Note: the PDK is modified. The flow below ran on ASAP7 with modified .lib files, in which the cells' delays, pin capacitances and power were randomly rescaled. The results are therefore not those of the original ASAP7. The other PDK files (.lef, .gds, wire RC) are unchanged.

===== config.mk =====
export PLATFORM = asap7
export DESIGN_NAME = stopwatch_ctrl
export DESIGN_NICKNAME = d
export VERILOG_FILES = /design/src/rtl/stopwatch_ctrl_pkg.sv /design/src/rtl/stopwatch_ctrl_btn_debounce.sv /design/src/rtl/stopwatch_ctrl.sv
export SDC_FILE = /design/constraint.sdc
export NUM_CORES = 1
export LEC_CHECK = 0
export BUFFER_PORTS_ARGS = -buffer_cell BUFx2_ASAP7_75t_R
export CAP_MARGIN = 10
export CORE_ASPECT_RATIO = 1.5
export CORE_MARGIN = 1
export CORE_UTILIZATION = 55
export CORNER = TC
export DETAILED_ROUTE_END_ITERATION = 8
export PLACE_DENSITY = 0.82
export REMOVE_ABC_BUFFERS = 1
export SYNTH_ARGS = -nofsm -noshare
export SYNTH_HDL_FRONTEND = slang
export SYNTH_SLANG_ARGS = --single-unit
export TC_NLDM_LIB_FILES = /design/modified/asap7sc7p5t_AO_RVT_TT_nldm_211120.lib /design/modified/asap7sc7p5t_INVBUF_RVT_TT_nldm_220122.lib /design/modified/asap7sc7p5t_OA_RVT_TT_nldm_211120.lib /design/modified/asap7sc7p5t_SIMPLE_RVT_TT_nldm_211120.lib /design/modified/asap7sc7p5t_SEQ_RVT_TT_nldm_220123.lib
export TNS_END_PERCENT = 10

===== constraint.sdc =====
# times in ps, capacitances in fF
create_clock -name i_clk -period 200 [get_ports i_clk]
set_input_delay 40 -clock i_clk [delete_from_list [all_inputs] [get_ports i_clk]]
set_output_delay 40 -clock i_clk [all_outputs]
set_load 2 [all_outputs]

===== src/rtl/stopwatch_ctrl_pkg.sv =====
// Shared definitions for the stopwatch front end: FSM state codes, BCD digit
// limits, parameter defaults and the mm:ss increment helper.
package stopwatch_ctrl_pkg;

    typedef logic [1:0] state_t;

    localparam state_t ST_IDLE = 2'd0;
    localparam state_t ST_RUN  = 2'd1;
    localparam state_t ST_STOP = 2'd2;
    localparam state_t ST_LAP  = 2'd3;

    localparam int SEC_TENS_MAX = 5;
    localparam int DIGIT_MAX    = 9;

    localparam int PRESCALE_DEF = 10;
    localparam int DEBOUNCE_DEF = 4;

    typedef struct packed {
        logic [3:0] m_tens;
        logic [3:0] m_ones;
        logic [2:0] s_tens;
        logic [3:0] s_ones;
    } bcd_time_t;

    // Ripple-carry increment; 99:59 wraps to 00:00 so no digit leaves its range.
    function automatic bcd_time_t bcd_inc(input bcd_time_t t);
        bcd_time_t n;
        n = t;
        if (t.s_ones != 4'(DIGIT_MAX)) begin
            n.s_ones = t.s_ones + 4'd1;
        end else begin
            n.s_ones = 4'd0;
            if (t.s_tens != 3'(SEC_TENS_MAX)) begin
                n.s_tens = t.s_tens + 3'd1;
            end else begin
                n.s_tens = 3'd0;
                if (t.m_ones != 4'(DIGIT_MAX)) begin
                    n.m_ones = t.m_ones + 4'd1;
                end else begin
                    n.m_ones = 4'd0;
                    if (t.m_tens != 4'(DIGIT_MAX)) begin
                        n.m_tens = t.m_tens + 4'd1;
                    end else begin
                        n.m_tens = 4'd0;
                    end
                end
            end
        end
        return n;
    endfunction

endpackage


===== src/rtl/stopwatch_ctrl_btn_debounce.sv =====
// Push-button input stage: 2-flop synchroniser, run-length debouncer and a
// one-cycle press pulse on the accepted level's rising edge.
module btn_debounce
    import stopwatch_ctrl_pkg::*;
#(
    parameter int DEBOUNCE = DEBOUNCE_DEF
) (
    input  logic i_clk,
    input  logic i_rst,
    input  logic i_btn,
    output logic o_press
);

    localparam logic [7:0] CNT_LAST = 8'(DEBOUNCE - 1);

    logic       r_sync1;
    logic       r_sync2;
    logic       r_level;
    logic       r_press;
    logic [7:0] r_cnt;

    always_ff @(posedge i_clk or posedge i_rst) begin
        if (i_rst) begin
            r_sync1 <= 1'b0;
            r_sync2 <= 1'b0;
            r_level <= 1'b0;
            r_press <= 1'b0;
            r_cnt   <= 8'd0;
        end else begin
            r_sync1 <= i_btn;
            r_sync2 <= r_sync1;
            r_press <= 1'b0;
            if (r_sync2 == r_level) begin
                r_cnt <= 8'd0;
            end else if (r_cnt == CNT_LAST) begin
                // Only a rising accepted level is a press; releases are silent.
                r_level <= r_sync2;
                r_press <= r_sync2;
                r_cnt   <= 8'd0;
            end else begin
                r_cnt <= r_cnt + 8'd1;
            end
        end
    end

    assign o_press = r_press;

endmodule


===== src/rtl/stopwatch_ctrl.sv =====
// Stopwatch front end: start/stop/lap/clear FSM, one-second prescaler and a
// BCD mm:ss count feeding the display multiplexer.
//
// state | meaning
// IDLE  | count 00:00, stopped
// RUN   | counting, display live
// STOP  | paused, count and partial second kept
// LAP   | counting, display shows latched count
module stopwatch_ctrl
    import stopwatch_ctrl_pkg::*;
#(
    parameter int PRESCALE = PRESCALE_DEF,
    parameter int DEBOUNCE = DEBOUNCE_DEF
) (
    input  logic       i_clk,
    input  logic       i_rst,
    input  logic       i_btn_ss,
    input  logic       i_btn_lap,
    output logic [3:0] o_s_ones,
    output logic [2:0] o_s_tens,
    output logic [3:0] o_m_ones,
    output logic [3:0] o_m_tens,
    output logic       o_running,
    output logic       o_frozen,
    output logic       o_tick
);

    localparam logic [9:0] PRESC_LAST = 10'(PRESCALE - 1);

    logic      w_ev_ss;
    logic      w_ev_lap;
    state_t    r_state;
    state_t    w_state_nxt;
    logic      w_latch_en;
    logic      w_clear;
    logic      w_counting;
    logic      w_wrap;
    logic [9:0] r_presc;
    logic      r_tick;
    bcd_time_t r_count;
    bcd_time_t r_lap;
    bcd_time_t w_disp;

    btn_debounce #(.DEBOUNCE(DEBOUNCE)) u_db_ss (
        .i_clk   (i_clk),
        .i_rst   (i_rst),
        .i_btn   (i_btn_ss),
        .o_press (w_ev_ss)
    );

    btn_debounce #(.DEBOUNCE(DEBOUNCE)) u_db_lap (
        .i_clk   (i_clk),
        .i_rst   (i_rst),
        .i_btn   (i_btn_lap),
        .o_press (w_ev_lap)
    );

    assign w_counting = (r_state == ST_RUN) || (r_state == ST_LAP);
    assign w_wrap     = (r_presc == PRESC_LAST);

    // SS has priority: a coincident LAP event is dropped.
    always_comb begin
        w_state_nxt = r_state;
        w_latch_en  = 1'b0;
        w_clear     = 1'b0;
        if (w_ev_ss) begin
            case (r_state)
                ST_IDLE: w_state_nxt = ST_RUN;
                ST_RUN:  w_state_nxt = ST_STOP;
                ST_LAP:  w_state_nxt = ST_STOP;
                ST_STOP: w_state_nxt = ST_RUN;
                default: w_state_nxt = ST_IDLE;
            endcase
        end else if (w_ev_lap) begin
            case (r_state)
                ST_RUN: begin
                    w_state_nxt = ST_LAP;
                    w_latch_en  = 1'b1;
                end
                ST_LAP:  w_state_nxt = ST_RUN;
                ST_STOP: begin
                    w_state_nxt = ST_IDLE;
                    w_clear     = 1'b1;
                end
                default: w_state_nxt = r_state;
            endcase
        end
    end

    always_ff @(posedge i_clk or posedge i_rst) begin
        if (i_rst) begin
            r_state <= ST_IDLE;
            r_presc <= 10'd0;
            r_tick  <= 1'b0;
            r_count <= '0;
            r_lap   <= '0;
        end else begin
            r_state <= w_state_nxt;
            r_tick  <= w_counting && w_wrap;
            if (w_clear) begin
                r_presc <= 10'd0;
            end else if (w_counting) begin
                r_presc <= w_wrap ? 10'd0 : r_presc + 10'd1;
            end
            // A pending tick still lands when SS stops the watch in the same cycle.
            if (w_clear) begin
                r_count <= '0;
            end else if (r_tick) begin
                r_count <= bcd_inc(r_count);
            end
            if (w_latch_en) begin
                r_lap <= r_count;
            end
        end
    end

    assign w_disp    = (r_state == ST_LAP) ? r_lap : r_count;
    assign o_s_ones  = w_disp.s_ones;
    assign o_s_tens  = w_disp.s_tens;
    assign o_m_ones  = w_disp.m_ones;
    assign o_m_tens  = w_disp.m_tens;
    assign o_running = w_counting;
    assign o_frozen  = (r_state == ST_LAP);
    assign o_tick    = r_tick;

endmodule


===== asap7_excerpts/config.mk =====
# Excerpt of asap7/config.mk
# A value set with ?= is a default, which the design's own settings replace.
export DONT_USE_CELLS          = *x1p*_ASAP7* *xp*_ASAP7*
export DONT_USE_CELLS          += SDF* ICG*
export PLACE_DENSITY ?= 0.60
export MIN_ROUTING_LAYER       ?= M2
export MIN_CLK_ROUTING_LAYER   ?= M4
export MAX_ROUTING_LAYER       ?= M7

===== asap7_excerpts/tech.lef =====
# Excerpt of asap7/lef/asap7_tech_1x_201209.lef
LAYER M2
  TYPE ROUTING ;
  DIRECTION HORIZONTAL ;
  WIDTH 0.018 ;
  PITCH 0.045 0.036 ;
END M2
LAYER M3
  TYPE ROUTING ;
  DIRECTION VERTICAL ;
  PITCH 0.036 ;
  WIDTH 0.018 ;
END M3
LAYER M4
  TYPE ROUTING ;
  DIRECTION HORIZONTAL ;
  PITCH 0.048 ;
  WIDTH 0.024 ;
END M4
LAYER M5
  TYPE ROUTING ;
  DIRECTION VERTICAL ;
  PITCH 0.048 ;
  WIDTH 0.024 ;
END M5
LAYER M6
  TYPE ROUTING ;
  DIRECTION HORIZONTAL ;
  PITCH 0.064 ;
  WIDTH 0.032 ;
END M6
LAYER M7
  TYPE ROUTING ;
  DIRECTION VERTICAL ;
  PITCH 0.064 ;
  WIDTH 0.032 ;
  TYPE ROUTING ;
  DIRECTION VERTICAL ;
END M7
# Excerpt of asap7/lef/asap7sc7p5t_28_R_1x_220121a.lef
SITE asap7sc7p5t
  CLASS CORE ;
  SIZE 0.054 BY 0.270 ;
END asap7sc7p5t

===== asap7_excerpts/setRC.tcl =====
# Excerpt of asap7/setRC.tcl
# Resistance in kohm and capacitance in fF, per um of wire. Final timing uses extracted values instead.
set_layer_rc -layer M2 -resistance 4.62311E-02 -capacitance 1.84542E-01
set_layer_rc -layer M3 -resistance 3.63251E-02 -capacitance 1.53955E-01
set_layer_rc -layer M4 -resistance 2.03083E-02 -capacitance 1.89434E-01
set_layer_rc -layer M5 -resistance 1.93005E-02 -capacitance 1.71593E-01
set_layer_rc -layer M6 -resistance 1.18619E-02 -capacitance 1.76146E-01
set_layer_rc -layer M7 -resistance 1.25311E-02 -capacitance 1.47030E-01
set_wire_rc -signal -resistance 3.23151E-02 -capacitance 1.73323E-01
set_wire_rc -clock -resistance 5.13971E-02 -capacitance 1.44549E-01

===== asap7_excerpts/modified/cells.lib =====
/* modified .lib: these are not the original PDK's values */
/* Excerpt of the modified library that the flow read. It holds, for a selection of cell families,
   the type with the most total area after synthesis of the first run. It also covers part of the
   worst setup path after synthesis of the first run. Delay tables are given for some arcs of that
   path, cut to the rows and columns near its slews and loads. Of an arc's conditions, only those
   that set its delay on the path are kept. Further tables are examples, with their first few index
   points only. All files have the units and conditions of the first. Everything else is left out.
   */
/* /design/modified/asap7sc7p5t_AO_RVT_TT_nldm_211120.lib (modified) */
library (asap7sc7p5t_AO_RVT_TT_nldm_211120) {
  delay_model : table_lookup;
  capacitive_load_unit (1,ff);
  leakage_power_unit : "1pW";
  time_unit : "1ps";
  voltage_unit : "1V";
  nom_voltage : 0.7;
  lu_table_template (delay_template_7x7_x1) {
    variable_1 : input_net_transition;
    variable_2 : total_output_net_capacitance;
  }
  cell (AO21x1_ASAP7_75t_R) {
    area : 0.08748;
    leakage_power () {
      value : 148.026;
    }
    pin (Y) {
      direction : output;
      function : "(A1 * A2) + (B)";
      max_capacitance : 46.08;
    }
    pin (A1) {
      direction : input;
      capacitance : 0.66723;
    }
    pin (A2) {
      direction : input;
      capacitance : 0.684024;
    }
    pin (B) {
      direction : input;
      capacitance : 0.684884;
    }
  }
  cell (AOI21x1_ASAP7_75t_R) {
    area : 0.11664;
    pin (Y) {
      direction : output;
      function : "(!A1 * !B) + (!A2 * !B)";
      max_capacitance : 23.04;
      timing () {
        related_pin : "B";
        timing_sense : negative_unate;
        timing_type : combinational;
        when : "(A1 * !A2)";
        cell_fall (delay_template_7x7_x1) {
          index_1 ("10, 20, 40");
          index_2 ("0.72, 1.44, 2.88, 5.76");
          values ( \
            "5.4152, 6.63702, 9.06061, 13.7309", \
            "7.03742, 8.658, 11.2553, 15.934", \
            "9.22727, 11.5044, 15.0534, 20.654" \
          );
        }
      }
    }
    pin (A1) {
      direction : input;
      capacitance : 1.33502;
    }
    pin (A2) {
      direction : input;
      capacitance : 1.15595;
    }
    pin (B) {
      direction : input;
      capacitance : 1.36124;
    }
  }
}
/* /design/modified/asap7sc7p5t_INVBUF_RVT_TT_nldm_220122.lib (modified) */
library (asap7sc7p5t_INVBUF_RVT_TT_nldm_211120) {
  lu_table_template (delay_template_7x7_x1) {
    variable_1 : input_net_transition;
    variable_2 : total_output_net_capacitance;
  }
  cell (BUFx2_ASAP7_75t_R) {
    area : 0.0729;
    leakage_power () {
      value : 129.605;
    }
    pin (Y) {
      direction : output;
      function : "A";
      max_capacitance : 92.16;
    }
    pin (A) {
      direction : input;
      capacitance : 0.544965;
    }
  }
  cell (BUFx6f_ASAP7_75t_R) {
    area : 0.1458;
    pin (Y) {
      direction : output;
      function : "A";
      max_capacitance : 184.32;
      timing () {
        related_pin : "A";
        timing_sense : positive_unate;
        timing_type : combinational;
        cell_fall (delay_template_7x7_x1) {
          index_1 ("20, 40");
          index_2 ("2.88, 5.76, 11.52");
          values ( \
            "23.599, 26.0616, 30.2438", \
            "30.2738, 32.8586, 37.1861" \
          );
        }
      }
    }
    pin (A) {
      direction : input;
      capacitance : 1.22693;
    }
  }
  cell (INVx1_ASAP7_75t_R) {
    area : 0.04374;
    leakage_power () {
      value : 80.3193;
    }
    pin (Y) {
      direction : output;
      function : "!A";
      max_capacitance : 46.08;
      timing () {
        related_pin : "A";
        timing_sense : negative_unate;
        timing_type : combinational;
        cell_rise (delay_template_7x7_x1) {
          index_1 ("5, 10, 20, 40");
          index_2 ("0.72, 1.44, 2.88");
          values ( \
            "5.24943, 7.47935, 11.8374", \
            "6.61151, 8.82808, 13.1578", \
            "8.81083, 11.6041, 16.0851", \
            "11.9243, 15.7309, 21.4594" \
          );
        }
      }
    }
    pin (A) {
      direction : input;
      capacitance : 0.533138;
    }
  }
}
/* /design/modified/asap7sc7p5t_OA_RVT_TT_nldm_211120.lib (modified) */
library (asap7sc7p5t_OA_RVT_TT_nldm_211120) {
  lu_table_template (delay_template_7x7_x1) {
    variable_1 : input_net_transition;
    variable_2 : total_output_net_capacitance;
  }
  power_lut_template (power_template_7x7_x1) {
    variable_1 : input_transition_time;
    variable_2 : total_output_net_capacitance;
  }
  cell (OA21x2_ASAP7_75t_R) {
    area : 0.10206;
    leakage_power () {
      value : 165.374;
    }
    pin (Y) {
      direction : output;
      function : "(A1 * B) + (A2 * B)";
      max_capacitance : 92.16;
      timing () {
        related_pin : "A1";
        timing_sense : positive_unate;
        timing_type : combinational;
        cell_rise (delay_template_7x7_x1) {
          index_1 ("5, 10, 20");
          index_2 ("1.44, 2.88");
          values ( \
            "17.6693, 20.7587", \
            "18.9433, 22.0306", \
            "21.7164, 24.7567" \
          );
        }
      }
      internal_power () {
        related_pin : "B";
        when : "(!A1 * A2)";
        rise_power (power_template_7x7_x1) {
          index_1 ("5, 10");
          index_2 ("1.44, 2.88");
          values ( \
            "0.0961139, 0.100759", \
            "0.0940649, 0.0985695" \
          );
        }
      }
    }
    pin (A1) {
      direction : input;
      capacitance : 0.665621;
    }
    pin (A2) {
      direction : input;
      capacitance : 0.701869;
    }
    pin (B) {
      direction : input;
      capacitance : 0.687185;
    }
  }
}
/* /design/modified/asap7sc7p5t_SIMPLE_RVT_TT_nldm_211120.lib (modified) */
library (asap7sc7p5t_SIMPLE_RVT_TT_nldm_211120) {
  lu_table_template (delay_template_7x7_x1) {
    variable_1 : input_net_transition;
    variable_2 : total_output_net_capacitance;
  }
  power_lut_template (power_template_7x7_x1) {
    variable_1 : input_transition_time;
    variable_2 : total_output_net_capacitance;
  }
  cell (AND2x2_ASAP7_75t_R) {
    area : 0.08748;
    pin (Y) {
      direction : output;
      function : "(A * B)";
      max_capacitance : 92.16;
      timing () {
        related_pin : "B";
        timing_sense : positive_unate;
        timing_type : combinational;
        cell_rise (delay_template_7x7_x1) {
          index_1 ("40, 80");
          index_2 ("1.44, 2.88, 5.76");
          values ( \
            "23.0566, 25.953, 30.9786", \
            "28.381, 31.3089, 36.3729" \
          );
        }
      }
    }
    pin (A) {
      direction : input;
      capacitance : 0.575158;
    }
    pin (B) {
      direction : input;
      capacitance : 0.626323;
    }
  }
  cell (AND3x1_ASAP7_75t_R) {
    area : 0.08748;
    leakage_power () {
      value : 123.935;
    }
    pin (Y) {
      direction : output;
      function : "(A * B * C)";
      max_capacitance : 46.08;
    }
    pin (A) {
      direction : input;
      capacitance : 0.701808;
    }
    pin (B) {
      direction : input;
      capacitance : 0.658088;
    }
    pin (C) {
      direction : input;
      capacitance : 0.657225;
    }
  }
  cell (NAND2x1_ASAP7_75t_R) {
    area : 0.08748;
    leakage_power () {
      value : 75.7255;
    }
    pin (Y) {
      direction : output;
      function : "(!A) + (!B)";
      max_capacitance : 46.08;
      timing () {
        related_pin : "A";
        timing_sense : negative_unate;
        timing_type : combinational;
        cell_rise (delay_template_7x7_x1) {
          index_1 ("5, 10");
          index_2 ("0.72, 1.44");
          values ( \
            "8.19791, 10.5396", \
            "9.55307, 11.9717" \
          );
        }
      }
      internal_power () {
        related_pin : "B";
        rise_power (power_template_7x7_x1) {
          index_1 ("5, 10, 20");
          index_2 ("0.72, 1.44");
          values ( \
            "0.14736, 0.153222", \
            "0.141563, 0.146156", \
            "0.135828, 0.139322" \
          );
        }
      }
    }
    pin (A) {
      direction : input;
      capacitance : 1.0991;
    }
    pin (B) {
      direction : input;
      capacitance : 1.09927;
    }
  }
  cell (NOR2x1_ASAP7_75t_R) {
    area : 0.08748;
    leakage_power () {
      value : 118.17;
    }
    pin (Y) {
      direction : output;
      function : "(!A * !B)";
      max_capacitance : 46.08;
      timing () {
        related_pin : "A";
        timing_sense : negative_unate;
        timing_type : combinational;
        cell_rise (delay_template_7x7_x1) {
          index_1 ("5, 10, 20");
          index_2 ("0.72, 1.44, 2.88");
          values ( \
            "6.2674, 8.16202, 11.8945", \
            "7.28277, 9.19235, 12.9442", \
            "8.89489, 11.0198, 14.7917" \
          );
        }
      }
    }
    pin (A) {
      direction : input;
      capacitance : 0.991346;
    }
    pin (B) {
      direction : input;
      capacitance : 1.00701;
    }
  }
  cell (OR2x2_ASAP7_75t_R) {
    area : 0.08748;
    pin (Y) {
      direction : output;
      function : "(A) + (B)";
      max_capacitance : 92.16;
      timing () {
        related_pin : "B";
        timing_sense : positive_unate;
        timing_type : combinational;
        cell_fall (delay_template_7x7_x1) {
          index_1 ("10, 20");
          index_2 ("1.44, 2.88, 5.76");
          values ( \
            "20.2429, 23.1189, 27.9022", \
            "22.9502, 25.8267, 30.6141" \
          );
        }
      }
    }
    pin (A) {
      direction : input;
      capacitance : 0.516851;
    }
    pin (B) {
      direction : input;
      capacitance : 0.531179;
    }
  }
  cell (OR4x1_ASAP7_75t_R) {
    area : 0.10206;
    leakage_power () {
      value : 95.9331;
    }
    pin (Y) {
      direction : output;
      function : "(A) + (B) + (C) + (D)";
      max_capacitance : 46.08;
    }
    pin (A) {
      direction : input;
      capacitance : 0.608098;
    }
    pin (B) {
      direction : input;
      capacitance : 0.562892;
    }
    pin (C) {
      direction : input;
      capacitance : 0.558733;
    }
    pin (D) {
      direction : input;
      capacitance : 0.578577;
    }
  }
  cell (TIEHIx1_ASAP7_75t_R) {
    area : 0.04374;
    leakage_power () {
      value : 1.21003;
    }
    pin (H) {
      direction : output;
      function : "1";
    }
  }
  cell (XOR2x2_ASAP7_75t_R) {
    area : 0.16038;
    leakage_power () {
      value : 212.973;
    }
    pin (Y) {
      direction : output;
      function : "(A * !B) + (!A * B)";
      max_capacitance : 92.16;
      timing () {
        related_pin : "A";
        timing_sense : positive_unate;
        timing_type : combinational;
        when : "!B";
        cell_rise (delay_template_7x7_x1) {
          index_1 ("5, 10");
          index_2 ("1.44, 2.88");
          values ( \
            "15.4542, 18.0752", \
            "16.2635, 18.8827" \
          );
        }
      }
    }
    pin (A) {
      direction : input;
      capacitance : 0.994504;
    }
    pin (B) {
      direction : input;
      capacitance : 1.04979;
    }
  }
}
/* /design/modified/asap7sc7p5t_SEQ_RVT_TT_nldm_220123.lib (modified) */
library (asap7sc7p5t_SEQ_RVT_TT_nldm_220123) {
  lu_table_template (delay_template_7x7) {
    variable_1 : input_net_transition;
    variable_2 : total_output_net_capacitance;
  }
  power_lut_template (passive_power_template_7x1) {
    variable_1 : input_transition_time;
  }
  cell (DFFASRHQNx1_ASAP7_75t_R) {
    area : 0.37908;
    leakage_power () {
      value : 346.266;
    }
    pin (QN) {
      direction : output;
      function : "IQN";
      max_capacitance : 46.08;
      timing () {
        related_pin : "CLK";
        timing_sense : non_unate;
        timing_type : rising_edge;
        cell_fall (delay_template_7x7) {
          index_1 ("5, 10, 20");
          index_2 ("0.72, 1.44, 2.88");
          values ( \
            "43.4225, 48.2504, 55.7894", \
            "44.8431, 49.6821, 57.2247", \
            "47.6297, 52.47, 60.0141" \
          );
        }
      }
    }
    pin (CLK) {
      direction : input;
      capacitance : 0.430496;
      internal_power () {
        when : "(!D * !RESETN * !SETN * !QN)";
        rise_power (passive_power_template_7x1) {
          index_1 ("5, 10, 20");
          values ( \
            "0.250993, 0.248262, 0.243674" \
          );
        }
      }
    }
    pin (D) {
      direction : input;
      capacitance : 0.522361;
    }
    pin (RESETN) {
      direction : input;
      capacitance : 0.688005;
    }
    pin (SETN) {
      direction : input;
      capacitance : 1.00389;
    }
    ff (IQN,IQNN) {
      clear : "!SETN";
      clocked_on : "CLK";
      next_state : "!D";
      preset : "!RESETN";
    }
  }
}

The following results are with the modified .lib, not the original.
### The excerpt's cells in the synthesized netlist of the first run

Instances and area:

| library cell | count | total area (um^2) |
|---|---|---|
| DFFASRHQNx1 | 67 | 25.398 |
| OA21x2 | 37 | 3.776 |
| NAND2x1 | 40 | 3.499 |
| AND3x1 | 27 | 2.362 |
| XOR2x2 | 11 | 1.764 |
| AND2x2 | 17 | 1.487 |
| INVx1 | 29 | 1.268 |
| OR4x1 | 12 | 1.225 |
| AO21x1 | 11 | 0.962 |
| AOI21x1 | 6 | 0.700 |
| BUFx2 | 9 | 0.656 |
| BUFx6f | 3 | 0.437 |
| NOR2x1 | 4 | 0.350 |
| OR2x2 | 3 | 0.262 |
| TIEHIx1 | 1 | 0.044 |
| other types (18) | 56 | 6.561 |
| all cells | 333 | 50.753 |

### Slew, load and delay along the worst setup path after synthesis of the first run

No wires, ideal clock.

| start of the path | value |
|---|---|
| kind | register to output |
| clock arrival at the launching flip-flop | 0.0 ps |

Arc by arc:

| library cell | arc | edges | input slew (ps) | fanout | load (fF) | arc delay (ps) | output arrival (ps) |
|---|---|---|---|---|---|---|---|
| DFFASRHQNx1 | CLK to QN | rise to fall | 0.0 | 1 | 1.23 | 45.4 | 45.4 |
| BUFx6f | A to Y | fall to fall | 21.4 | 9 | 6.87 | 27.4 | 72.7 |
| OR2x2 | B to Y | fall to fall | 14.1 | 2 | 1.69 | 21.8 | 94.6 |
| INVx1 | A to Y | fall to rise | 10.3 | 3 | 1.63 | 9.5 | 104.1 |
| BUFx2 | A to Y | rise to rise | 13.1 | 10 | 10.50 | 43.1 | 147.2 |
| AND2x2 | B to Y | rise to rise | 54.8 | 1 | 1.36 | 24.9 | 172.1 |
| AOI21x1 | B to Y | rise to fall | 10.1 | 1 | 2.00 | 7.6 | 179.7 |

| at the end point | value |
|---|---|
| arrival | 179.7 ps |
| data required time | 160.0 ps |
| slack | -19.7 ps |

The following results are with the modified .lib, not the original.
==> results of run 1 <==
-- layer usage --
metal	GRT usage, %	up-vias
M7	0	-
M5	3.72	0
M4	2.41	39
M6	0	0
M2	16.3	2013
M1	-	1378
M3	20.9	199
-- path summary, 6_finish.rpt --
kind	end	slack, ps
min in group i_clk	u_db_ss.r_sync1$_DFF_PP0_	12
worst min-delay path	u_db_lap.r_cnt[1]$_DFF_PP0_	6
max in group asynchronous	u_db_ss.r_cnt[3]$_DFF_PP0_	121
worst max-delay path	o_s_tens[1]	-74
worst max register to register	r_presc[9]$_DFFE_PP0P_	-15
worst min register to register	u_db_ss.r_sync2$_DFF_PP0_	38
-- worst max-delay path, stage by stage, from the launching register on --
cell	delay, ps
DFFASRHQNx1	55
OR2x2	25
INVx4	10
BUFx12f	23
NAND2x1	10
OA21x2	20
BUFx6f	17
-- metrics by stage --
stage          setup TNS (ps)  hold slack (ps)  power, W  instance area (um2)
5_1_grt                 -1583             4.31   0.00124                 66.0
3_3_place_gp             -169             37.2  0.000910                 61.7
6_report                -1328             5.58   0.00119                 66.0
3_5_place_dp             -206             39.2  0.000919                 61.7
4_1_cts                 -1313             4.63   0.00119                 65.8
2_1_floorplan           -2054             31.4  0.000802                 52.4
-- cell type report --
cell class              instances  share of cell area [%]
inverters                      32                    2.36
tie cells                      67                    4.44
clock buffers                  12                    2.32
flip-flops and latches         67                    38.5
clock inverters                 4                   0.530
multi-input cells             220                    34.5
repair buffers                 84                    13.6
well taps                      86                    3.80
-- sequential cells by signal (all words and copies together), names as in the netlist --
signal and cells:
r_presc 10, u_db_ss.o_press 1, o_tick 1, u_db_lap.r_sync1 1, u_db_lap.o_press 1, u_db_ss.r_sync2 1, r_lap 15, u_db_lap.r_level 1
u_db_lap.r_cnt 8, u_db_ss.r_level 1, r_count 15, u_db_lap.r_sync2 1, r_state 2, u_db_ss.r_cnt 8, u_db_ss.r_sync1 1
-- cells in the final DEF (no fill, tap or decap), types with 2 or more instances in the layout --
cell / count
AND4x1: 12
XOR2x2: 11
INVx4: 3
BUFx12f: 2
OR2x2: 3
BUFx2: 9
OA21x2: 37
BUFx10: 3
TIEHIx1: 67
AO21x1: 11
OA31x2: 5
BUFx6f: 24
NAND2x1: 39
INVx1: 26
NOR2x1: 4
AND3x1: 27
AND5x1: 4
BUFx3: 48
AOI21x1: 6
INVx2: 3
INVx3: 3
DFFASRHQNx1: 67
BUFx4: 9
OR4x1: 11
OAI21x1: 9
AND2x2: 16
OR3x1: 11
OR5x1: 2
-- power groups by stage --
stage                     logic, W  clock network [W]  registers (W)
after global placement    0.000436                  0       0.000474
final                     0.000492           0.000232       0.000470
after CTS                 0.000489           0.000234       0.000469
after detailed placement  0.000443                  0       0.000476
after floorplan           0.000294                  0       0.000508
after global routing      0.000517           0.000247       0.000476
-- logic make-up (layout without fill, tap and decap cells) --
group                  Yosys count  after routing  share of synthesized area, %
other                            1             67                        0.0862
AO/OA/AOI/OAI                   72             72                          16.1
XOR/XNOR                        12             12                          3.79
buffers and inverters           45            132                          5.31
AND/OR/NAND/NOR                136            136                          24.6
flip-flops                      67             67                          50.0
-- what timing repair did --
| action | in CTS | in global routing |
|---|---|---|
| endpoints found under the hold margin | 21 | 0 |
| cloned | 2 | 0 |
| setup buffers | 0 | 1 |
| pin swaps | 5 | 7 |
| gates resized for setup | 49 | 3 |
| hold buffers | 5 | 0 |
| setup endpoints to repair | 43 | 44 |
==> insert_results.sql, run 1 <==
INSERT INTO impl_metrics (metric_group, metric, value, unit) VALUES
('drt', 'drt-pass1-iter-count', '4', ''),
('timing', 'setup_viol_count_final', '40', ''),
('finish', 'synthToLayoutAreaGrowth', '30.1', '%'),
('floorplan', 'std_cell_rows', '43', ''),
('synthesis', 'synth-seq-area-share', '50.0', '%'),
('drt', 'wl_m4', '71', 'um'),
('synthesis', 'synth_top_cells_by_area', 'DFFASRHQNx1 50%, OA21x2 7.4%, NAND2x1 6.9%, AND3x1 4.7%, XOR2x2 3.5%', ''),
('worst_setup_path', 'worst_setup_path_startpoint', 'r_state[0]$_DFFE_PP0P_', ''),
('worst_setup_path', 'cp-end-kind', 'output pin', ''),
('cts', 'clk_root_buffer_cell', 'BUFx4', ''),
('synthesis', 'post-synth-top-area-fraction', '50.0', '%'),
('synthesis', 'synth_cells', '333', ''),
('worst_setup_path', 'worst_r2r_start', 'r_state[0]$_DFFE_PP0P_', ''),
('floorplan', 'io-pin-count', '22', ''),
('worst_hold_path', 'timing.hold.worst.class', 'in2async', ''),
('cts', 'clk_path_buf_depth', '2', ''),
('worst_setup_path', 'cp-start-kind', 'register', ''),
('finish', 'multi_input_area', '22.8', 'um2'),
('timing', 'finalMaxSlewViolations', '0', ''),
('placement', 'port-buffer-count', '21', ''),
('worst_setup_path', 'cp.arrival', '234', 'ps'),
('drt', 'routed_wirelength', '945', 'um'),
('timing', 'timing.final.crit_share', '137', '%'),
('drt', 'm3WireLength', '551', 'um'),
('outcome', 'violations', 'negative setup slack', ''),
('cts', 'tritoncts.num_buffers', '9', ''),
('pwr', 'p_seq_share', '39.3', '%'),
('cts', 'cts_tree', 'done', ''),
('pwr', 'fraction_of_power_spent_switching_nets', '40.3', '%'),
('placement', 'post-place-cells', '548', ''),
('synthesis', 'yosysTopAreaCell', 'DFFASRHQNx1', ''),
('floorplan', 'floorplan.initialDensity', '56.2', '%'),
('synthesis', 'mappedNetlistArea', '50.8', 'um2'),
('floorplan', 'design.core.area', '90.3', 'um2'),
('timing', 'worst_slew_pin_slew', '74.4', 'ps'),
('cts', 'worst_skew_pair.late_latency', '70', 'ps'),
('floorplan', 'die_width', '9.84', 'um'),
('worst_setup_path', 'r2r_cells', '5', ''),
('timing', 'timing.max_slew.rel_slack', '76.8', '%'),
('global_routing', 'pin_count_of_the_biggest_net_entering_global_routing', '23', ''),
('global_routing', 'overflow', '0', ''),
('synthesis', 'ys_warnings', '1', ''),
('pwr', 'vdd.ir_drop.worst', '6610', 'uV'),
('pwr', 'p_int', '0.000713', 'W'),
('drt', 'wl_per_cell', '1.65', 'um'),
('cts', 'tritoncts_num_sinks', '67', ''),
('timing', 'finalHoldViolations', '0', ''),
('finish', 'drive_above_1_share', '38.7', '%'),
('finish', 'design.final.nets', '485', ''),
('timing', 'achievable-frequency', '3650', 'MHz'),
('placement', 'detailed_place_hpwl', '675', 'um'),
('synthesis', 'syn_area_per_cell', '0.152', 'um2'),
('drt', 'via_to_cell_ratio', '6.34', ''),
('run', 'max_cap_viol_count', '0', ''),
('cts', 'clk_pin_slew', '24', 'ps'),
('drt', 'routed_length_on_m2', '289', 'um'),
('synthesis', 'synth_most_common_cell', 'DFFASRHQNx1', ''),
('drt', 'top_signal_layer_used', 'M5', ''),
('worst_setup_path', 'worstPathMaxFanout', '8', ''),
('timing', 'worst_clock_skew', '4.50', 'ps'),
('finish', 'post_layout_nonfiller_instances', '572', ''),
('finish', 'seqCellArea', '25.4', 'um2'),
('worst_setup_path', 'timing_worst_setup_path_type', 'reg2out', ''),
('global_routing', 'grt_pass1_wl', '1590', 'um'),
('pwr', 'pwr_density_cell', '18100', 'nW/um2'),
('cts', 'cts.htree.levels', '3', ''),
('floorplan', 'die_height', '13.8', 'um'),
('floorplan', 'dieArea', '135', 'um2'),
('outcome', 'run_status', 'finished with violations', ''),
('finish', 'layout.filler_cells', '413', ''),
('timing', 'post-route-worst-setup-slack', '-74.0', 'ps');
Note: power is estimated with default switching activity, not from simulation.
==> run 2, diff against run 1 <==
--- a/config.mk
+++ b/config.mk
@@ -10,3 +10,2 @@
 export CORE_ASPECT_RATIO = 1.5
-export CORE_MARGIN = 1
 export CORE_UTILIZATION = 55
==> constraint.sdc (replaced) <==
# times in ps, capacitances in fF
create_clock -name i_clk -period 200 [get_ports i_clk]
set_input_delay 10 -clock i_clk [delete_from_list [all_inputs] [get_ports i_clk]]
set_output_delay 10 -clock i_clk [all_outputs]
set_load 2 [all_outputs]
The following results are with the modified .lib, not the original.
==> insert_results.sql, run 2 (same netlist as run 1, synthesis figures left out) <==
INSERT INTO impl_metrics (metric_group, metric, value, unit) VALUES
('worst_setup_path', 'critPathSlowestCell', 'DFFASRHQNx1', ''),
('worst_setup_path', 'worst-r2r-setup-slack', '-14', 'ps'),
('worst_setup_path', 'cell_breakdown_of_the_critical_path', 'OR2x2 > INVx4 > BUFx12f > NAND2x1 > OA21x2 > BUFx6f', ''),
('run', 'max_cap_viol_count', '0', ''),
('placement', 'port-buffer-count', '21', ''),
('timing', 'post-route-worst-setup-slack', '-38.9', 'ps'),
('worst_hold_path', 'timing.hold.worst.class', 'in2async', ''),
('finish', 'biggestRegsByFlops', 'r_count: 15 flops, r_lap: 15 flops, r_presc: 10 flops', ''),
('pwr', 'power.combinational.fraction', '41.5', '%'),
('pwr', 'pwr_density_cell', '18000', 'nW/um2'),
('pwr', 'fraction_of_power_spent_switching_nets', '40.0', '%'),
('finish', 'antenna-diode-count', '0', ''),
('drt', 'drc', '0', ''),
('worst_setup_path', 'timing_worst_setup_path_type', 'reg2out', ''),
('cts', 'clk_path_buf_depth', '2', ''),
('timing', 'timing.max_slew.rel_slack', '67.7', '%'),
('placement', 'place.gp.congestion', '0.589', ''),
('placement', 'post-place-cells', '540', ''),
('cts', 'worst_skew_pair.late_latency', '70', 'ps'),
('pwr', 'p_seq_share', '39.4', '%'),
('finish', 'layout_common_cells', '67 x DFFASRHQNx1, 67 x TIEHIx1, 42 x BUFx3', ''),
('timing', 'post-route-min-period', '239', 'ps'),
('drt', 'drt.antenna.violating_nets', '0', ''),
('finish', 'design.final.nets', '485', ''),
('floorplan', 'dieArea', '135', 'um2'),
('worst_setup_path', 'cp-start-kind', 'register', ''),
('drt', 'm3WireLength', '556', 'um'),
('cts', 'clk_pin_slew', '24', 'ps'),
('floorplan', 'io-pin-count', '22', ''),
('floorplan', 'design.core.area', '90.3', 'um2'),
('worst_setup_path', 'worst_r2r_start', 'r_state[0]$_DFFE_PP0P_', ''),
('drt', 'drt_iter0_drc', '78', ''),
('pwr', 'power.share.clock', '19.2', '%'),
('floorplan', 'floorplan.initialDensity', '56.2', '%'),
('global_routing', 'overflow', '0', ''),
('floorplan', 'die_height', '13.8', 'um'),
('timing', 'setup_viol_count_final', '38', ''),
('drt', 'routed_wirelength', '949', 'um'),
('worst_setup_path', 'worstPathMaxFanout', '8', ''),
('finish', 'drive_above_1_share', '38.7', '%'),
('worst_setup_path', 'cp.required', '190', 'ps'),
('cts', 'cts.htree.levels', '3', ''),
('timing', 'worst_clock_skew', '4.69', 'ps'),
('floorplan', 'std_cell_rows', '43', ''),
('worst_setup_path', 'cp.arrival', '229', 'ps'),
('worst_setup_path', 'critical_path.reg2reg.endpoint', 'r_presc[9]$_DFFE_PP0P_', ''),
('placement', 'detailed_place_hpwl', '677', 'um'),
('drt', 'routed_length_on_m2', '299', 'um'),
('timing', 'timing.final.crit_share', '119', '%'),
('timing', 'finalHoldViolations', '0', ''),
('pwr', 'p_leak', '61.0', 'nW'),
('finish', 'post_layout_nonfiller_instances', '572', ''),
('global_routing', 'grt_pass1_wl', '1610', 'um'),
('finish', 'synthToLayoutAreaGrowth', '30.0', '%'),
('placement', 'detailedPlace.worstSlack', '-4.07', 'ps'),
('worst_setup_path', 'r2r_cells', '5', ''),
('pwr', 'total_switching_power', '0.000475', 'W'),
('outcome', 'violations', 'negative setup slack', ''),
('cts', 'cts_tree', 'done', ''),
('cts', 'tritoncts_num_sinks', '67', ''),
('drt', 'wl_m4', '60', 'um'),
('pwr', 'vdd.ir_drop.worst', '7400', 'uV'),
('global_routing', 'grt_use_total', '9.01', '%'),
('cts', 'tritoncts.num_buffers', '9', ''),
('worst_setup_path', 'critical-path-max-stage-delay', '53', 'ps'),
('floorplan', 'die_width', '9.84', 'um'),
('finish', 'layout.filler_cells', '396', ''),
('global_routing', 'first_global_vias', '3610', ''),
('drt', 'via_to_cell_ratio', '6.35', ''),
('drt', 'detailroute.via_count', '3630', ''),
('drt', 'wl_per_cell', '1.66', 'um'),
('timing', 'worst_slew_pin_slew', '104', 'ps'),
('outcome', 'run_status', 'finished with violations', ''),
('timing', 'rsz0062_at_grt', 'yes', ''),
('cts', 'clk_root_buffer_cell', 'BUFx4', ''),
('timing', 'achievable-frequency', '4190', 'MHz'),
('pwr', 'p_int', '0.000714', 'W'),
('timing', 'fin_worst_hold_slack', '20.4', 'ps'),
('worst_setup_path', 'cp-end-kind', 'output pin', ''),
('timing', 'finalMaxSlewViolations', '0', ''),
('drt', 'drt-pass1-iter-count', '4', ''),
('global_routing', 'pin_count_of_the_biggest_net_entering_global_routing', '31', '');
-- run 2: routing by layer --
layer	global-route usage, %	up-vias	part of all wire (%)
M4	2.29	40	6.3
M1	-	1378	-
M5	3.27	0	3.4
M3	21.2	189	59
M2	16.7	2023	32
M7	0	-	0
M6	0	0	0
-- run 2: timing repair --
action                                 CTS  global route
hold buffers                            10             1
gates cloned                             2             0
setup endpoints to repair               24            43
endpoints found under the hold margin   30             6
pin swaps                                6             3
setup buffers                            3             0
resized for setup                       49             5
-- run 2: power by group through the flow --
stage	clock network (W)	logic [W]	registers, W
after floorplan	0	0.000294	0.000508
after global placement	0	0.000423	0.000477
after detailed placement	0	0.000430	0.000480
after CTS	0.000230	0.000491	0.000468
after global routing	0.000243	0.000517	0.000475
final	0.000228	0.000493	0.000468
-- run 2: area by class of cell --
type	count	area [um2]	share of cell area, %
flip-flops and latches	67	25.4	38.5
multi-input cells	220	22.8	34.5
repair buffers	84	8.91	13.5
tie cells	67	2.93	4.44
well taps	86	2.51	3.80
clock buffers	13	1.68	2.54
inverters	32	1.57	2.39
clock inverters	3	0.219	0.331
-- run 2: critical path: cells and delay by family (launching register included) --
| kind | cells | cell delay [ps] |
|---|---|---|
| AOI/OAI and AO/OA | 1 | 15 |
| buffers and inverters | 3 | 53 |
| DFF | 1 | 53 |
| and+or+nand+nor | 2 | 34 |
-- run 2: per-stage QoR --
step / utilization, % / TNS [ps] / total power, W / area (um2)
2_1_floorplan: - / -1576 / 0.000802 / 52.4
3_3_place_gp: 67.6 / -0.918 / 0.000900 / 61.0
3_5_place_dp: 67.6 / -7.35 / 0.000910 / 61.0
4_1_cts: 72.8 / -601 / 0.00119 / 65.7
5_1_grt: 73.1 / -915 / 0.00124 / 66.0
6_report: 73.1 / -671 / 0.00119 / 66.0
-- run 2: worst max path at each step --
stage                     depth (start not counted)  slack [ps]                   start                 endpoint
final                                             6         -39  r_state[0]$_DFFE_PP0P_              o_s_tens[2]
after global routing                              6         -48  r_state[0]$_DFFE_PP0P_              o_s_ones[1]
after CTS                                         6         -37  r_state[1]$_DFFE_PP0P_              o_s_ones[0]
after detailed placement                          4          -4  r_count[2]$_DFFE_PP0P_  r_count[13]$_DFFE_PP0P_
after global placement                            4        -0.8  r_count[2]$_DFFE_PP0P_  r_count[13]$_DFFE_PP0P_
after floorplan                                   3         -47  r_state[0]$_DFFE_PP0P_     r_lap[0]$_DFFE_PP0P_
==> run 3, diff against run 2 <==
Settings changed: ABC_CLOCK_PERIOD_IN_PS set to 200, CORE_MARGIN set to 3, PLACE_DENSITY 0.82 to 0.83.
The following results are with the modified .lib, not the original.
==> insert_results.sql, run 3 (same netlist as run 1, synthesis figures left out) <==
INSERT INTO impl_metrics (metric_group, metric, value, unit) VALUES
('worst_setup_path', 'setup_crit_end', 'o_s_tens[2]', ''),
('worst_setup_path', 'worst_setup_path_startpoint', 'r_state[0]$_DFFE_PP0P_', ''),
('global_routing', 'grt_util_m3', '11.8', '%'),
('pwr', 'p_leak', '62.0', 'nW'),
('worst_setup_path', 'worst-r2r-setup-slack', '-17', 'ps'),
('floorplan', 'die_height', '17.8', 'um'),
('global_routing', 'grt_pass1_wl', '1650', 'um'),
('cts', 'cts_tree', 'done', ''),
('drt', 'routed_wirelength', '983', 'um'),
('drt', 'wl_per_cell', '1.71', 'um'),
('timing', 'post-route-worst-setup-slack', '-43.6', 'ps'),
('timing', 'worst_clock_skew', '5.00', 'ps'),
('pwr', 'vdd.ir_drop.worst', '6830', 'uV'),
('drt', 'drt_iter0_drc', '84', ''),
('floorplan', 'std_cell_rows', '42', ''),
('timing', 'timing.final.crit_share', '122', '%'),
('timing', 'setup_viol_count_final', '41', ''),
('outcome', 'violations', 'negative setup slack', ''),
('floorplan', 'io-pin-count', '22', ''),
('finish', 'layout.filler_cells', '401', ''),
('timing', 'achievable-frequency', '4110', 'MHz'),
('timing', 'finalMaxSlewViolations', '0', ''),
('global_routing', 'global_route.peak_usage_layer', 'M3', ''),
('drt', 'detailroute.via_count', '3675', ''),
('timing', 'setup-tns-final', '-802', 'ps'),
('global_routing', 'gr-usage-m2', '8.91', '%'),
('finish', 'post_layout_nonfiller_instances', '576', ''),
('cts', 'worst_skew_pair.late_latency', '70', 'ps'),
('finish', 'drive_above_1_share', '39.0', '%'),
('worst_setup_path', 'cp.arrival', '234', 'ps'),
('cts', 'tritoncts_num_sinks', '67', ''),
('finish', 'biggestRegsByFlops', 'r_count: 15 flops, r_lap: 15 flops, r_presc: 10 flops', ''),
('worst_setup_path', 'critical_path.reg2reg.endpoint', 'r_presc[9]$_DFFE_PP0P_', ''),
('floorplan', 'dieArea', '246', 'um2'),
('global_routing', 'groute.layer.m4.usage', '1.45', '%'),
('pwr', 'pwr_density_cell', '17700', 'nW/um2'),
('worst_setup_path', 'cp-end-kind', 'output pin', ''),
('global_routing', 'first_global_vias', '3534', ''),
('cts', 'tritoncts.num_buffers', '9', ''),
('worst_setup_path', 'worst_r2r_start', 'r_state[0]$_DFFE_PP0P_', ''),
('drt', 'drt.antenna.violating_nets', '0', ''),
('floorplan', 'die_width', '13.8', 'um'),
('worst_setup_path', 'cp-start-kind', 'register', ''),
('global_routing', 'overflow', '0', ''),
('finish', 'antenna-diode-count', '0', ''),
('worst_setup_path', 'cp.required', '190', 'ps'),
('cts', 'clk_root_buffer_cell', 'BUFx4', ''),
('placement', 'port-buffer-count', '21', ''),
('global_routing', 'pin_count_of_the_biggest_net_entering_global_routing', '25', ''),
('floorplan', 'floorplan.initialDensity', '57.6', '%'),
('timing', 'timing.max_slew.rel_slack', '71.9', '%'),
('placement', 'detailedPlace.worstSlack', '-5.44', 'ps'),
('global_routing', 'grt_use_total', '4.90', '%'),
('drt', 'drc', '0', ''),
('drt', 'via_to_cell_ratio', '6.38', ''),
('worst_setup_path', 'r2r_cells', '5', ''),
('outcome', 'run_status', 'finished with violations', ''),
('timing', 'rsz0062_at_grt', 'yes', ''),
('placement', 'place.gp.congestion', '0.589', ''),
('timing', 'worst_slew_pin_slew', '89.9', 'ps'),
('floorplan', 'design.core.area', '88.2', 'um2'),
('timing', 'finalHoldViolations', '0', ''),
('run', 'max_cap_viol_count', '0', ''),
('finish', 'layout_common_cells', '67 x DFFASRHQNx1, 67 x TIEHIx1, 47 x BUFx3', ''),
('placement', 'post-place-cells', '542', ''),
('drt', 'drt-pass1-iter-count', '4', ''),
('finish', 'synthToLayoutAreaGrowth', '30.5', '%'),
('worst_setup_path', 'timing_worst_setup_path_type', 'reg2out', ''),
('worst_setup_path', 'worstPathMaxFanout', '8', ''),
('cts', 'clk_pin_slew', '26', 'ps'),
('finish', 'design.final.nets', '491', ''),
('cts', 'clk_path_buf_depth', '2', ''),
('cts', 'cts.htree.levels', '3', ''),
('timing', 'post-route-min-period', '244', 'ps'),
('worst_hold_path', 'timing.hold.worst.class', 'in2async', ''),
('placement', 'detailed_place_hpwl', '704', 'um');
==> run 3: how the worst min path moves through the flow <==
stage / startpoint / end / slack, ps / cells after the start
6_report: i_rst / r_lap[9]$_DFFE_PP0P_ / 4 / 5
5_1_grt: i_rst / r_lap[9]$_DFFE_PP0P_ / 3 / 5
4_1_cts: i_rst / r_lap[9]$_DFFE_PP0P_ / 2 / 5
3_5_place_dp: i_btn_lap / u_db_lap.r_sync1$_DFF_PP0_ / 19 / 1
3_3_place_gp: i_btn_lap / u_db_lap.r_sync1$_DFF_PP0_ / 19 / 1
2_1_floorplan: i_btn_lap / u_db_lap.r_sync1$_DFF_PP0_ / 1 / 0
==> run 3: per-stage QoR <==
| stage | power (W) | hold slack [ps] | util, % | instance area (um2) |
|---|---|---|---|---|
| after floorplan | 0.000802 | 1.39 | - | 52.4 |
| after global placement | 0.000905 | 18.7 | 69.5 | 61.3 |
| after detailed placement | 0.000915 | 18.8 | 69.5 | 61.3 |
| after CTS | 0.00118 | 1.98 | 75.0 | 66.1 |
| after global routing | 0.00122 | 3.02 | 75.1 | 66.2 |
| final | 0.00117 | 3.65 | 75.1 | 66.2 |
==> run 3: layer usage <==
layer,share of wire (%),vias up,wire length [um]
M7,0,-,0
M6,0,0,0
M5,1.7,0,17
M4,7.7,25,76
M3,59,185,576
M2,32,2075,311
M1,-,1390,-
==> run 3: power breakdown <==
| group | total (W) | internal [W] | switching [W] |
|---|---|---|---|
| registers | 0.000467 | 0.000391 | 0.0000757 |
| logic | 0.000501 | 0.000234 | 0.000267 |
| clock network | 0.000206 | 0.0000660 | 0.000140 |
| total | 0.00117 | 0.000691 | 0.000482 |
==> run 3: what timing repair did <==
item,4_1_cts,5_1_grt
hold buffers,12,0
setup buffers,3,1
gates cloned,2,0
endpoints found under the hold margin,26,0
resized for setup,55,1
endpoints found under the setup margin,27,49
pin swaps,10,5
==> run 3: layout make-up <==
type | instances | area [um2] | share of cell area [%]
Timing Repair Buffer | 90 | 9.61 | 14.5
Clock inverter | 6 | 0.481 | 0.727
Tie cell | 67 | 2.93 | 4.43
Sequential cell | 67 | 25.4 | 38.4
Inverter | 32 | 1.56 | 2.36
Tap cell | 84 | 2.45 | 3.70
Clock buffer | 10 | 1.09 | 1.65
Multi-Input combinational cell | 220 | 22.7 | 34.3
==> run 3: critical path, cell delays in order, from the launching register on <==
cell and delay, ps:
DFFASRHQNx1 54, OR2x2 26, INVx4 13, BUFx12f 23
NAND2x1 8, OA21x2 16, BUFx6f 19
